==> config.mk <==
export PLATFORM = asap7
export DESIGN_NAME = mem_access_unit
export DESIGN_NICKNAME = d
export VERILOG_FILES = /design/src/rtl/mem_access_unit_pkg.sv /design/src/rtl/mem_access_unit_load_ext.sv /design/src/rtl/mem_access_unit.sv
export SDC_FILE = /design/constraint.sdc
export NUM_CORES = 1
export LEC_CHECK = 0
export BUFFER_PORTS_ARGS = -buffer_cell BUFx2_ASAP7_75t_R
export CORE_MARGIN = 1
export CORE_UTILIZATION = 52
export CORNER = WC
export CTS_CLUSTER_DIAMETER = 50
export DETAILED_ROUTE_END_ITERATION = 10
export PLACE_DENSITY = 0.81
export SYNTH_ARGS = -nofsm -noshare
export SYNTH_HDL_FRONTEND = slang
export SYNTH_SLANG_ARGS = --single-unit
==> constraint.sdc <==
# times in ps, capacitances in fF
create_clock -name clk -period 885 [get_ports clk]
set_input_delay 177 -clock clk [delete_from_list [all_inputs] [get_ports clk]]
set_output_delay 177 -clock clk [all_outputs]
set_load 0.5 [all_outputs]
==> src/rtl/mem_access_unit_pkg.sv <==
// ---------------------------------------------------------------------------
// mem_access_unit_pkg
//
// Purpose : shared definitions for the MEM-stage load/store responder.
//           Holds the access-type codes (the decoder emits the same codes),
//           the responder FSM state encoding, and the legality check used to
//           decide whether a request may reach the memory port at all.
//
// Contents:
//   access_type_e  - 3-bit access-type code carried from decode to MEM
//   mau_state_e    - responder FSM states
//   accessLegal()  - 1 when a (write, type, addr[1:0]) triple may be issued
// ---------------------------------------------------------------------------
package mem_access_unit_pkg;

   // Access-type codes. Bit 2 selects byte, bit 1 selects half, and bit 0
   // marks the sign-extending variant of a load.
   typedef enum logic [2:0] {
      DT_WORD  = 3'b000,
      DT_HALFU = 3'b010,
      DT_HALF  = 3'b011,
      DT_BYTEU = 3'b100,
      DT_BYTE  = 3'b101
   } access_type_e;

   // Responder FSM states.
   typedef enum logic [1:0] {
      IDLE = 2'd0,
      REQ  = 2'd1,
      WAIT = 2'd2,
      DONE = 2'd3
   } mau_state_e;

   // A request is legal when its type is one of the five known codes, the
   // address is naturally aligned for its size, and a store never uses one
   // of the sign-extending codes (they only mean something for loads).
   function automatic logic accessLegal(input logic       isWrite,
                                        input logic [2:0] accType,
                                        input logic [1:0] addrLo);
      logic legal;
      legal = 1'b0;
      case (accType)
         DT_WORD:  legal = (addrLo == 2'b00);
         DT_HALFU: legal = (addrLo[0] == 1'b0);
         DT_HALF:  legal = (addrLo[0] == 1'b0) && !isWrite;
         DT_BYTEU: legal = 1'b1;
         DT_BYTE:  legal = !isWrite;
         default:  legal = 1'b0;
      endcase
      return legal;
   endfunction

endpackage

==> src/rtl/mem_access_unit_load_ext.sv <==
// ---------------------------------------------------------------------------
// mem_load_ext
//
// Purpose : purely combinational load-data aligner/extender. Picks the byte
//           or half-word lane out of a little-endian memory word and sign- or
//           zero-extends it according to the access type. Kept standalone so
//           the instruction-set simulator model can reuse the same logic.
//
// Ports   :
//   i_rdata [31:0]  raw word returned by the data memory
//   i_addr  [1:0]   low bits of the byte address (lane select)
//   i_type  [2:0]   access-type code
//   o_data  [31:0]  extended load result
// ---------------------------------------------------------------------------
module mem_load_ext
   import mem_access_unit_pkg::*;
(
   input  logic [31:0] i_rdata,
   input  logic [1:0]  i_addr,
   input  logic [2:0]  i_type,
   output logic [31:0] o_data
);

   logic [7:0]  w_byte;
   logic [15:0] w_half;

   // Lane selection: byte lane is addr[1:0], half lane is addr[1]
   // (little-endian, so lane 0 sits in the least significant bits).
   always_comb begin
      w_byte = 8'h00;
      case (i_addr)
         2'b00: w_byte = i_rdata[7:0];
         2'b01: w_byte = i_rdata[15:8];
         2'b10: w_byte = i_rdata[23:16];
         2'b11: w_byte = i_rdata[31:24];
         default: w_byte = 8'h00;
      endcase
      w_half = i_addr[1] ? i_rdata[31:16] : i_rdata[15:0];
   end

   // Extension: the signed codes replicate the lane's top bit, the unsigned
   // codes pad with zeros, and a word passes straight through.
   always_comb begin
      o_data = i_rdata;
      case (i_type)
         DT_BYTE:  o_data = {{24{w_byte[7]}}, w_byte};
         DT_BYTEU: o_data = {24'h000000, w_byte};
         DT_HALF:  o_data = {{16{w_half[15]}}, w_half};
         DT_HALFU: o_data = {16'h0000, w_half};
         default:  o_data = i_rdata;
      endcase
   end

endmodule

==> src/rtl/mem_access_unit.sv <==
// ---------------------------------------------------------------------------
// mem_access_unit
//
// Purpose : MEM-stage load/store responder. Converts each legal load or
//           store held in the MEM pipeline register into exactly one
//           transaction on a word-wide, variable-latency data-memory port,
//           stalls the pipeline while that transaction is in flight, and
//           returns the extended load data. Illegal accesses (bad type,
//           misaligned, or a signed code on a store) raise a one-cycle
//           addr_err and never touch memory.
//
// Ports   :
//   clk, rst_n          clock, synchronous active-low reset
//   req_valid           MEM stage holds a load/store
//   req_write           1 = store, 0 = load
//   req_type [2:0]      access-type code
//   req_addr [31:0]     effective byte address
//   req_wdata[31:0]     store data, low-aligned
//   stall               hold the MEM stage
//   resp_valid          one-cycle pulse, resp_rdata valid (loads)
//   resp_rdata[31:0]    extended load result, held until the next load
//   addr_err            one-cycle pulse for an illegal access
//   mem_req/mem_we      memory request / write strobe
//   mem_addr[31:0]      word-aligned address
//   mem_be[3:0]         byte enables
//   mem_wdata[31:0]     lane-replicated store data
//   mem_gnt             request accepted
//   mem_rvalid          read data valid
//   mem_rdata[31:0]     read word
// ---------------------------------------------------------------------------
module mem_access_unit
   import mem_access_unit_pkg::*;
(
   input  logic        clk,
   input  logic        rst_n,
   input  logic        req_valid,
   input  logic        req_write,
   input  logic [2:0]  req_type,
   input  logic [31:0] req_addr,
   input  logic [31:0] req_wdata,
   output logic        stall,
   output logic        resp_valid,
   output logic [31:0] resp_rdata,
   output logic        addr_err,
   output logic        mem_req,
   output logic        mem_we,
   output logic [31:0] mem_addr,
   output logic [3:0]  mem_be,
   output logic [31:0] mem_wdata,
   input  logic        mem_gnt,
   input  logic        mem_rvalid,
   input  logic [31:0] mem_rdata
);

   mau_state_e  r_state;
   logic        r_write;
   logic [2:0]  r_type;
   logic [1:0]  r_addrLo;
   logic        r_respValid;
   logic [31:0] r_respRdata;
   logic        r_memReq;
   logic        r_memWe;
   logic [31:0] r_memAddr;
   logic [3:0]  r_memBe;
   logic [31:0] r_memWdata;

   logic        w_legal;
   logic        w_accept;
   logic        w_reject;
   logic [3:0]  w_be;
   logic [31:0] w_wdata;
   logic [31:0] w_loadData;

   // Request qualification. Only IDLE looks at the pipeline register, so a
   // request held stable during REQ/WAIT/DONE is never issued twice.
   always_comb begin
      w_legal  = accessLegal(req_write, req_type, req_addr[1:0]);
      w_accept = (r_state == IDLE) && req_valid && w_legal;
      w_reject = (r_state == IDLE) && req_valid && !w_legal;
   end

   // Byte enables and store-lane replication are computed from the live
   // request and registered at acceptance, which keeps them stable for as
   // long as mem_req is waiting on a grant. Replicating the store data means
   // the memory only has to honour mem_be, not shift the data itself.
   always_comb begin
      w_be    = 4'b0000;
      w_wdata = req_wdata;
      case (req_type)
         DT_WORD: begin
            w_be    = 4'b1111;
            w_wdata = req_wdata;
         end
         DT_HALFU, DT_HALF: begin
            w_be    = req_addr[1] ? 4'b1100 : 4'b0011;
            w_wdata = {2{req_wdata[15:0]}};
         end
         DT_BYTEU, DT_BYTE: begin
            w_be    = 4'b0001 << req_addr[1:0];
            w_wdata = {4{req_wdata[7:0]}};
         end
         default: begin
            w_be    = 4'b0000;
            w_wdata = req_wdata;
         end
      endcase
   end

   // Load data is extended from the latched type/lane, not the live request,
   // since the pipeline inputs only have to be stable, not re-decoded.
   mem_load_ext u_load_ext (
      .i_rdata (mem_rdata),
      .i_addr  (r_addrLo),
      .i_type  (r_type),
      .o_data  (w_loadData)
   );

   // Responder FSM. All memory-side outputs and the response are registered
   // here; mem_req therefore first rises the cycle after acceptance. A reset
   // in any state drops the transaction with no response, and because
   // mem_rvalid is only looked at in WAIT a late read return is harmless.
   always_ff @(posedge clk) begin
      if (!rst_n) begin
         r_state     <= IDLE;
         r_write     <= 1'b0;
         r_type      <= 3'b000;
         r_addrLo    <= 2'b00;
         r_respValid <= 1'b0;
         r_respRdata <= 32'h0000_0000;
         r_memReq    <= 1'b0;
         r_memWe     <= 1'b0;
         r_memAddr   <= 32'h0000_0000;
         r_memBe     <= 4'b0000;
         r_memWdata  <= 32'h0000_0000;
      end else begin
         r_respValid <= 1'b0;
         case (r_state)
            IDLE: begin
               if (w_accept) begin
                  r_write    <= req_write;
                  r_type     <= req_type;
                  r_addrLo   <= req_addr[1:0];
                  r_memReq   <= 1'b1;
                  r_memWe    <= req_write;
                  r_memAddr  <= {req_addr[31:2], 2'b00};
                  r_memBe    <= w_be;
                  r_memWdata <= w_wdata;
                  r_state    <= REQ;
               end
            end
            REQ: begin
               if (mem_gnt) begin
                  r_memReq <= 1'b0;
                  r_state  <= r_write ? DONE : WAIT;
               end
            end
            WAIT: begin
               if (mem_rvalid) begin
                  r_respRdata <= w_loadData;
                  r_respValid <= 1'b1;
                  r_state     <= DONE;
               end
            end
            DONE: begin
               r_state <= IDLE;
            end
            default: begin
               r_state <= IDLE;
            end
         endcase
      end
   end

   // Stall must cover the acceptance cycle itself, so it is combinational.
   // DONE is deliberately unstalled: the pipeline advances at its end.
   assign stall      = w_accept || (r_state == REQ) || (r_state == WAIT);
   assign addr_err   = w_reject;
   assign resp_valid = r_respValid;
   assign resp_rdata = r_respRdata;
   assign mem_req    = r_memReq;
   assign mem_we     = r_memWe;
   assign mem_addr   = r_memAddr;
   assign mem_be     = r_memBe;
   assign mem_wdata  = r_memWdata;

endmodule

## Word level (Yosys, flattened, before mapping)

Cells that the tools add are included.

- Equal/unequal tests: 17
- Shift-type cells: 1
- Bitwise logic cells: 1
- Muxes and demuxes: 16
- Reductions and logical operators: 20

Operators with widths:

| operator | number |
|---|---|
| 32-bit one-hot mux with 4 select lines | 1 |
| 32-bit one-hot mux with 2 select lines | 1 |
| 8-bit one-hot mux with 4 select lines | 1 |
| 16-bit 2-to-1 mux | 1 |
| 3-bit by 2-bit == test with 1-bit output (second input constant) | 4 |
| 3-bit == test (second input constant) | 4 |
| 4-bit one-hot mux with 3 select lines | 1 |
| 2-bit == test (second input constant) | 4 |
| 2-bit one-hot mux with 4 select lines | 1 |
| 2-bit logical NOT | 3 |
| 2-bit 2-to-1 mux | 3 |
| 2-bit inequality test (second input constant) | 3 |
| 2-bit AND reduction | 3 |
| 3-bit AND reduction | 2 |
| 1-bit one-hot mux with 5 select lines | 1 |
| 2-bit by 1-bit == test with 1-bit output (second input constant) | 2 |
| 1-bit logical AND | 4 |
| 1-bit 2-to-1 mux | 4 |
| 4-bit 2-to-1 mux | 1 |
| 2-bit OR reduction | 2 |
| 1-bit by 2-bit << shifter with 4-bit output (first input constant) | 1 |
| 3-bit logical NOT | 1 |
| 1-bit logical NOT | 2 |
| 1-bit logical OR | 2 |
| 3 further kinds | 3 |

- Flip-flop bits (word level): 108
- Bits of input ports: 105
- Output and inout bits: 105
- Logic and storage cells: 65

## Depth between registers and ports, before layout

Gate-level depths: netlist of the first run.

- Depth after elaboration: 6
- Gate-level depth with buffers: 8
- Gate-level depth less buffers: 5

## By module

From an unflattened synthesis of the first run, not the netlist that was laid out.

- Cell total of the unflattened synthesis: 761
- Area total of the unflattened synthesis: 88.515 sq um

By module, submodules not included:

| module | cells an instance | area each (sq um) | instances |
|---|---|---|---|
| mem_access_unit | 665 | 77.784 | 1 |
| mem_load_ext | 96 | 10.731 | 1 |

## Least setup slack after synthesis of the first run

OpenSTA, ideal clock, no wires.

- Path type: input to output
- From: input port req_type[1]
- To: output port stall
- Arrival time: 400.1 ps
- Cell stages on the path: 6
- Buffers on the path: 2
- Path slack: 307.9 ps
- Path through: BUFx6f > INVx2 > AO21x1 > AOI211x1 > BUFx2 > OR3x1

- Cells in the longest elaborated chain, start to end: 5

RTL lines:

| item | line | RTL |
|---|---|---|
| start: declaration | mem_access_unit.sv:38 | `input logic [2:0] req_type,` |
| 3-bit == test, or another cell as far along | mem_access_unit_pkg.sv:42 | `case (accType)` |
| 1-bit one-hot mux with 5 select lines (*) | mem_access_unit_pkg.sv:42 |  |
| 1-bit logical AND (*) | mem_access_unit.sv:78 | `w_accept = (r_state == IDLE) && req_valid && w_legal;` |
| 1-bit logical OR (*) (2 in series) | mem_access_unit.sv:176 | `assign stall = w_accept \|\| (r_state == REQ) \|\| (r_state == WAIT);` |
| end: declaration | mem_access_unit.sv:41 | `output logic stall,` |

Every way passes the cells marked *; elsewhere a longest branch is shown, timed or not.

## Worst setup path in the final report of the first run

Ends and elaborated chain as after synthesis.

==> results.py, run 1 <==
metrics = {
    "status": {
        "status": "finished clean",
    },
    "clock_tree": {
        "cts_tree": "built",
        "clk_pin_slew_ps": 43,
        "postCtsSetupBuffers": 0,
        "htreeDepth": 3,
        "worstSkewPairLatency_ps": 95,
        "hold_buffers": 0,
        "clock-sinks": 108,
        "cts_resized": 0,
        "cts_buffer_depth": 2,
        "cts-root-buf": "BUFx4",
        "cts_buffers": 9,
    },
    "floorplan": {
        "die_x_um": 15.16,
        "initial_core_util": 0.5295,
        "dieArea_um2": 229.8,
        "rows": 48,
        "die_h_um": 15.16,
        "coreArea_um2": 170.1,
        "io_pins": 210,
    },
    "timing": {
        "hold_viol_final": 0,
        "max_slew_margin": 0.2562,
        "final_max_slew_viol_count": 0,
        "setup_viol": 0,
        "rsz0062_at_grt": "no",
        "finalCritPeriodShare": 0.7937,
        "tightest_slew_ps": 238.0,
        "skew_ps": 5.913,
        "setup_tns_ps": 0,
        "fmax_mhz": 1424,
        "min_period_ps": 702.4,
    },
    "placement": {
        "place_congestion": 0.5565,
        "io_buffer_count": 207,
        "postPlaceCellArea_um2": 94.92,
        "hpwlAfterDp_um": 1429,
    },
    "drt": {
        "dr.first_iter.drc_count": 222,
        "drt_wl_total_um": 1925,
        "drtAntennaViolNets": 0,
        "dr_wl_m4_um": 251,
        "drt-vias-per-instance": 7.057,
        "wl_m2_um": 702,
        "num_vias": 6662,
        "wire_per_inst_um": 2.039,
        "drc_errors": 0,
        "wl_m3_um": 850,
        "drtPass1Iterations": 4,
    },
    "global_routing": {
        "grt_start_max_net_pins": 78,
        "overflow": 0,
        "grt_pass1_wl_um": 2977,
        "grt_pass1_vias": 6109,
        "grtUsageTotal": 0.09983,
    },
    "power_and_ir_drop": {
        "p_leak_nw": 1301,
        "pwr_density_cell_mw_per_mm2": 2586,
        "vdd_ir_drop_max_mv": 0.7829,
    },
    "synth": {
        "ys_seq_area_frac": 0.3497,
        "synthTopCellsByArea": "DFFHQNx1 35%, OA211x2 13%, AO21x1 9.9%",
        "yosysWarnings": 1,
        "synth_cells": 767,
        "synth-main-ff-cell": "DFFHQNx1",
        "async_reset_ff_frac": 0,
        "synthesis.area_um2": 90.05,
        "yosys.area.top_type": "DFFHQNx1",
        "yosys_register_bits": 108,
        "syn_area_per_cell_um2": 0.1174,
        "synth_cell_types": 30,
        "synth_top_area_frac": 0.3497,
    },
    "critical_path": {
        "startpoint_type": "input port",
        "cp-end-kind": "output port",
        "critPathMaxStageDelay_ps": 90,
        "timing.critical_path.mode_cell": "BUFx2",
        "crit_chain": "BUFx2 -> INVx2 -> NAND2x1 -> AOI211x1 -> OR3x1 -> BUFx2",
        "cp_max_fo": 15,
        "crit_type": "input port to output port",
        "r2r_end": "resp_rdata[10]$_SDFFE_PN0P_",
        "cp.required_ps": 708,
        "worstPathArrival_ps": 525,
        "r2r_setup_slack_ps": 333,
        "reg2reg_from": "r_addrLo[1]$_SDFFE_PN0P_",
        "slowest_stage": "NAND2x1",
        "reg2reg_depth": 5,
    },
    "job": {
        "maxCapViolCount": 0,
    },
    "min_path": {
        "hp-class": "register to register",
        "min_from": "resp_rdata[0]$_SDFFE_PN0P_",
        "whs_path_depth": 1,
        "min_to": "resp_rdata[0]$_SDFFE_PN0P_",
    },
    "layout": {
        "area_growth_pct": 7.367,
        "layout-drive-gt1-share": 0.5307,
        "fin_util": 0.5685,
        "final_nets": 948,
        "n_fill_cell": 933,
        "antenna_cells": 0,
        "fin_area_um2": 96.68,
    },
}
## logic make-up (layout without fill, tap and decap cells)
group / Yosys count / in the layout / share of synthesized area
xor gates and xnor gates: 3 / 3 / 0.005343
DFF: 108 / 108 / 0.3497
and+or+nand+nor: 157 / 157 / 0.1535
AOI/OAI and AO/OA: 236 / 236 / 0.2847
buffers and inverters: 262 / 342 / 0.2063
other: 1 / 2 / 0.0004858
## worst max-delay path, delay by kind of cell
family,cells,cell delay (ps)
and+or+nand+nor,2,144
AOI/OAI and AO/OA,1,54
buffers and inverters,3,148
## through the flow
step | power, mW | hold slack [ps] | cells | setup slack, ps
after floorplan | 0.1852 | 85.08 | 768 | 307.9
after global placement | 0.1919 | 88.77 | 928 | 166.5
after detailed placement | 0.1922 | 91.43 | 928 | 157.4
after CTS | 0.2505 | 92.49 | 944 | 185.7
after global routing | 0.2572 | 97.68 | 944 | 167.1
final | 0.2500 | 90.94 | 944 | 182.6
## placed cells by master (no fill, tap or decap), drive strengths merged, types with 4 or more instances in the layout
master and instances:
BUF 226, INV 116, DFFHQN 108, AO21 102, OA211 97, OR2 69, AND2 38, AND3 32
NAND2 11, AO221 9, AO22 9, AO222 6, OA21 5, NOR2 4
## registers in the layout, indices dropped and copies added (netlist names)
| register | cells |
|---|---|
| mem_addr | 30 |
| mem_be | 4 |
| mem_req | 1 |
| mem_wdata | 32 |
| mem_we | 1 |
| r_addrLo | 2 |
| r_state | 2 |
| r_type | 3 |
| resp_rdata | 32 |
| resp_valid | 1 |
## cell usage after synthesis (all sizes together) (2+ instances only)
library cell and number:
AO221 9, AOI211 2, AO32 2, DFFHQN 108, AND3 32, OR2 69, AOI221 2, BUF 148
OA211 97, NAND2 11, INV 114, AO222 6, XNOR2 2, AO21 102, AND2 38, NOR2 4
AO22 9, OA21 5
## power by group
group          switching, mW  internal (mW)
sequential           0.00294          0.124
combinational         0.0262         0.0328
clock                 0.0366         0.0261
total                 0.0657          0.183
## final cells by class
| cell class | instances | area, um^2 | area share |
|---|---|---|---|
| clock buffers | 14 | 1.589 | 0.01644 |
| inverters | 114 | 5.030 | 0.05203 |
| tie cells | 2 | 0.08748 | 0.0009048 |
| flip-flops and latches | 108 | 31.49 | 0.3257 |
| clock inverters | 2 | 0.1750 | 0.001810 |
| multi-input cells | 396 | 39.93 | 0.4131 |
| repair buffers | 212 | 15.57 | 0.1611 |
| well taps | 96 | 2.799 | 0.02895 |
## per-layer routing
| metal | GRT usage | share of wire | up-vias |
|---|---|---|---|
| M6 | 0 | 0 | 0 |
| M1 | - | - | 2617 |
| M2 | 0.2231 | 0.36 | 3411 |
| M3 | 0.1830 | 0.44 | 507 |
| M7 | 0 | 0 | - |
| M4 | 0.04295 | 0.13 | 127 |
| M5 | 0.04273 | 0.062 | 0 |
## worst max path at each step
| stage | slack (ps) | cells after the start | startpoint | to |
|---|---|---|---|---|
| 4_1_cts | 186 | 6 | req_type[1] | stall |
| 3_3_place_gp | 167 | 7 | req_type[1] | mem_wdata[17]$_SDFFE_PN0P_ |
| 3_5_place_dp | 157 | 7 | req_type[1] | mem_wdata[23]$_SDFFE_PN0P_ |
| 2_1_floorplan | 308 | 6 | req_type[1] | stall |
| 6_report | 183 | 6 | req_type[1] | stall |
| 5_1_grt | 167 | 6 | req_type[1] | stall |
No activity file was read; power rests on OpenSTA's default activity.
==> inputs of run 2 (changes only) <==
- clock period: 885 -> 730 ps (I/O delays scaled with it)
==> run 2 against run 1 <==
  * Worst hold slack worse by 5.1 ps
  * Sequential cell count unchanged
  * Clock power increased by 38%
  * Largest cell class unchanged
  * Clock-buffer cell count decreased by 4
  * Final cell count up 0.64%
  * Utilization increased by 0.82 points
  * Critical path depth shrank 1
  * Setup slack worse by 62 ps
  * Sequential share of layout area down 0.46 points
  * First-iteration DRC count is 7.2% lower
==> results.py, run 2 (synthesis results as in run 1) <==
metrics = {
    "layout": {
        "layout-drive-gt1-share": 0.5340,
        "fin_util": 0.5767,
        "final_cell_mix": "213 x BUFx2, 112 x INVx1, 108 x DFFHQNx1",
        "area_growth_pct": 8.922,
        "multi_input_area_um2": 39.93,
        "antenna_cells": 0,
        "regArea_um2": 31.49,
        "n_fill_cell": 962,
        "final_nets": 954,
        "final_common_cell": "BUFx2",
    },
    "clock_tree": {
        "postCtsSetupBuffers": 0,
        "cts-root-buf": "BUFx4",
        "worstSkewPairLatency_ps": 100,
        "cts_buffer_depth": 2,
        "cts_resized": 0,
        "htreeDepth": 3,
        "cts_buffers": 9,
        "clock-sinks": 108,
        "hold_buffers": 0,
        "cts_tree": "built",
        "clk_pin_slew_ps": 51,
    },
    "global_routing": {
        "grt_pass1_wl_um": 3008,
        "overflow": 0,
        "grt_pass1_vias": 6096,
        "grtUsageTotal": 0.1021,
        "grt_start_max_net_pins": 76,
    },
    "drt": {
        "wire_per_inst_um": 2.051,
        "dr_wl_m4_um": 250,
        "drt-vias-per-instance": 7.027,
        "drc_errors": 0,
        "num_vias": 6676,
        "drtPass1Iterations": 4,
        "wl_m3_um": 839,
        "wl_m2_um": 732,
        "drt_wl_total_um": 1948,
        "dr.first_iter.drc_count": 206,
        "drtAntennaViolNets": 0,
    },
    "critical_path": {
        "critical_path.top_delay_family": "buffers and inverters",
        "crit_chain": "INVx1 -> NOR2x1 -> BUFx2 -> OR3x1 -> BUFx2",
        "cp.required_ps": 584,
        "cp_max_fo": 34,
        "crit_type": "register to output port",
        "reg2reg_from": "r_state[1]$_SDFFE_PN0P_",
        "slowest_stage": "BUFx2",
        "critPathMaxStageDelay_ps": 111,
        "timing.critical_path.mode_cell": "BUFx2",
        "worstPathArrival_ps": 463,
        "cp-end-kind": "output port",
        "path_buf_inv": 3,
        "crit_path_start": "r_state[0]$_SDFFE_PN0P_",
        "startpoint_type": "register",
    },
    "floorplan": {
        "dieArea_um2": 229.8,
        "die_x_um": 15.16,
        "io_pins": 210,
        "coreArea_um2": 170.1,
        "rows": 48,
        "die_h_um": 15.16,
        "initial_core_util": 0.5295,
    },
    "timing": {
        "worst_slack_ps": 120.6,
        "min_period_ps": 609.4,
        "final_max_slew_viol_count": 0,
        "max_slew_margin": 0.2742,
        "tightest_slew_ps": 232.3,
        "fmax_mhz": 1641,
        "hold_viol_final": 0,
        "rsz0062_at_grt": "no",
        "setup_viol": 0,
        "skew_ps": 7.587,
        "finalCritPeriodShare": 0.8348,
        "setup_tns_ps": 0,
    },
    "placement": {
        "pre_cts_slack_ps": 130.9,
        "hpwlAfterDp_um": 1464,
        "io_buffer_count": 207,
        "place_congestion": 0.5700,
    },
    "status": {
        "status": "finished clean",
    },
    "power_and_ir_drop": {
        "p_leak_nw": 1318,
        "vdd_ir_drop_max_mv": 1.076,
        "pwr_density_cell_mw_per_mm2": 3204,
        "fin_total_pwr_mw": 0.3142,
    },
    "min_path": {
        "min_from": "mem_gnt",
        "hp-class": "input port to register",
    },
    "job": {
        "maxCapViolCount": 0,
    },
}
-- run 2: tightest hold or removal path, cell delays in order --
cell     delay [ps]
BUFx2            24
AO221x1          34
INVx1            11
-- run 2: final timing paths --
kind                                                   end  slack (ps)  depth (start not counted)
worst min-delay path                  mem_req$_SDFFE_PN0P_          86                          3
worst min register to register  resp_rdata[0]$_SDFFE_PN0P_          91                          1
worst max-delay path                                 stall         121                          5
worst max register to register  mem_wdata[15]$_SDFFE_PN0P_         275                          6
-- run 2: layer usage --
metal  vias to the layer above  GRT usage  part of all wire
M2                        3415     0.2355              0.38
M7                           -          0                 0
M4                         130    0.04226              0.13
M1                        2629          -                 -
M5                           2    0.04470             0.065
M6                           0          0                 0
M3                         500     0.1817              0.43
-- run 2: layout make-up --
type | instances | share of cell area
timing repair buffer | 218 | 0.1637
sequential | 108 | 0.3211
clock inverter | 6 | 0.01353
tie | 2 | 0.0008919
multi-input combinational | 396 | 0.4072
tap | 96 | 0.02854
clock buffer | 10 | 0.01382
inverter | 114 | 0.05129
-- run 2: report_power, final --
| part | internal [mW] | switching (mW) |
|---|---|---|
| registers | 0.151 | 0.00318 |
| clock network | 0.0340 | 0.0528 |
| logic | 0.0401 | 0.0324 |
| total | 0.225 | 0.0884 |
-- run 2: stage by stage --
stage | instance area, um^2 | hold WS, ps | instances
6_report | 98.08 | 85.84 | 950
5_1_grt | 98.08 | 79.66 | 950
4_1_cts | 98.08 | 81.52 | 950
3_5_place_dp | 95.40 | 88.85 | 934
3_3_place_gp | 95.40 | 88.78 | 934
2_1_floorplan | 90.09 | 85.08 | 768
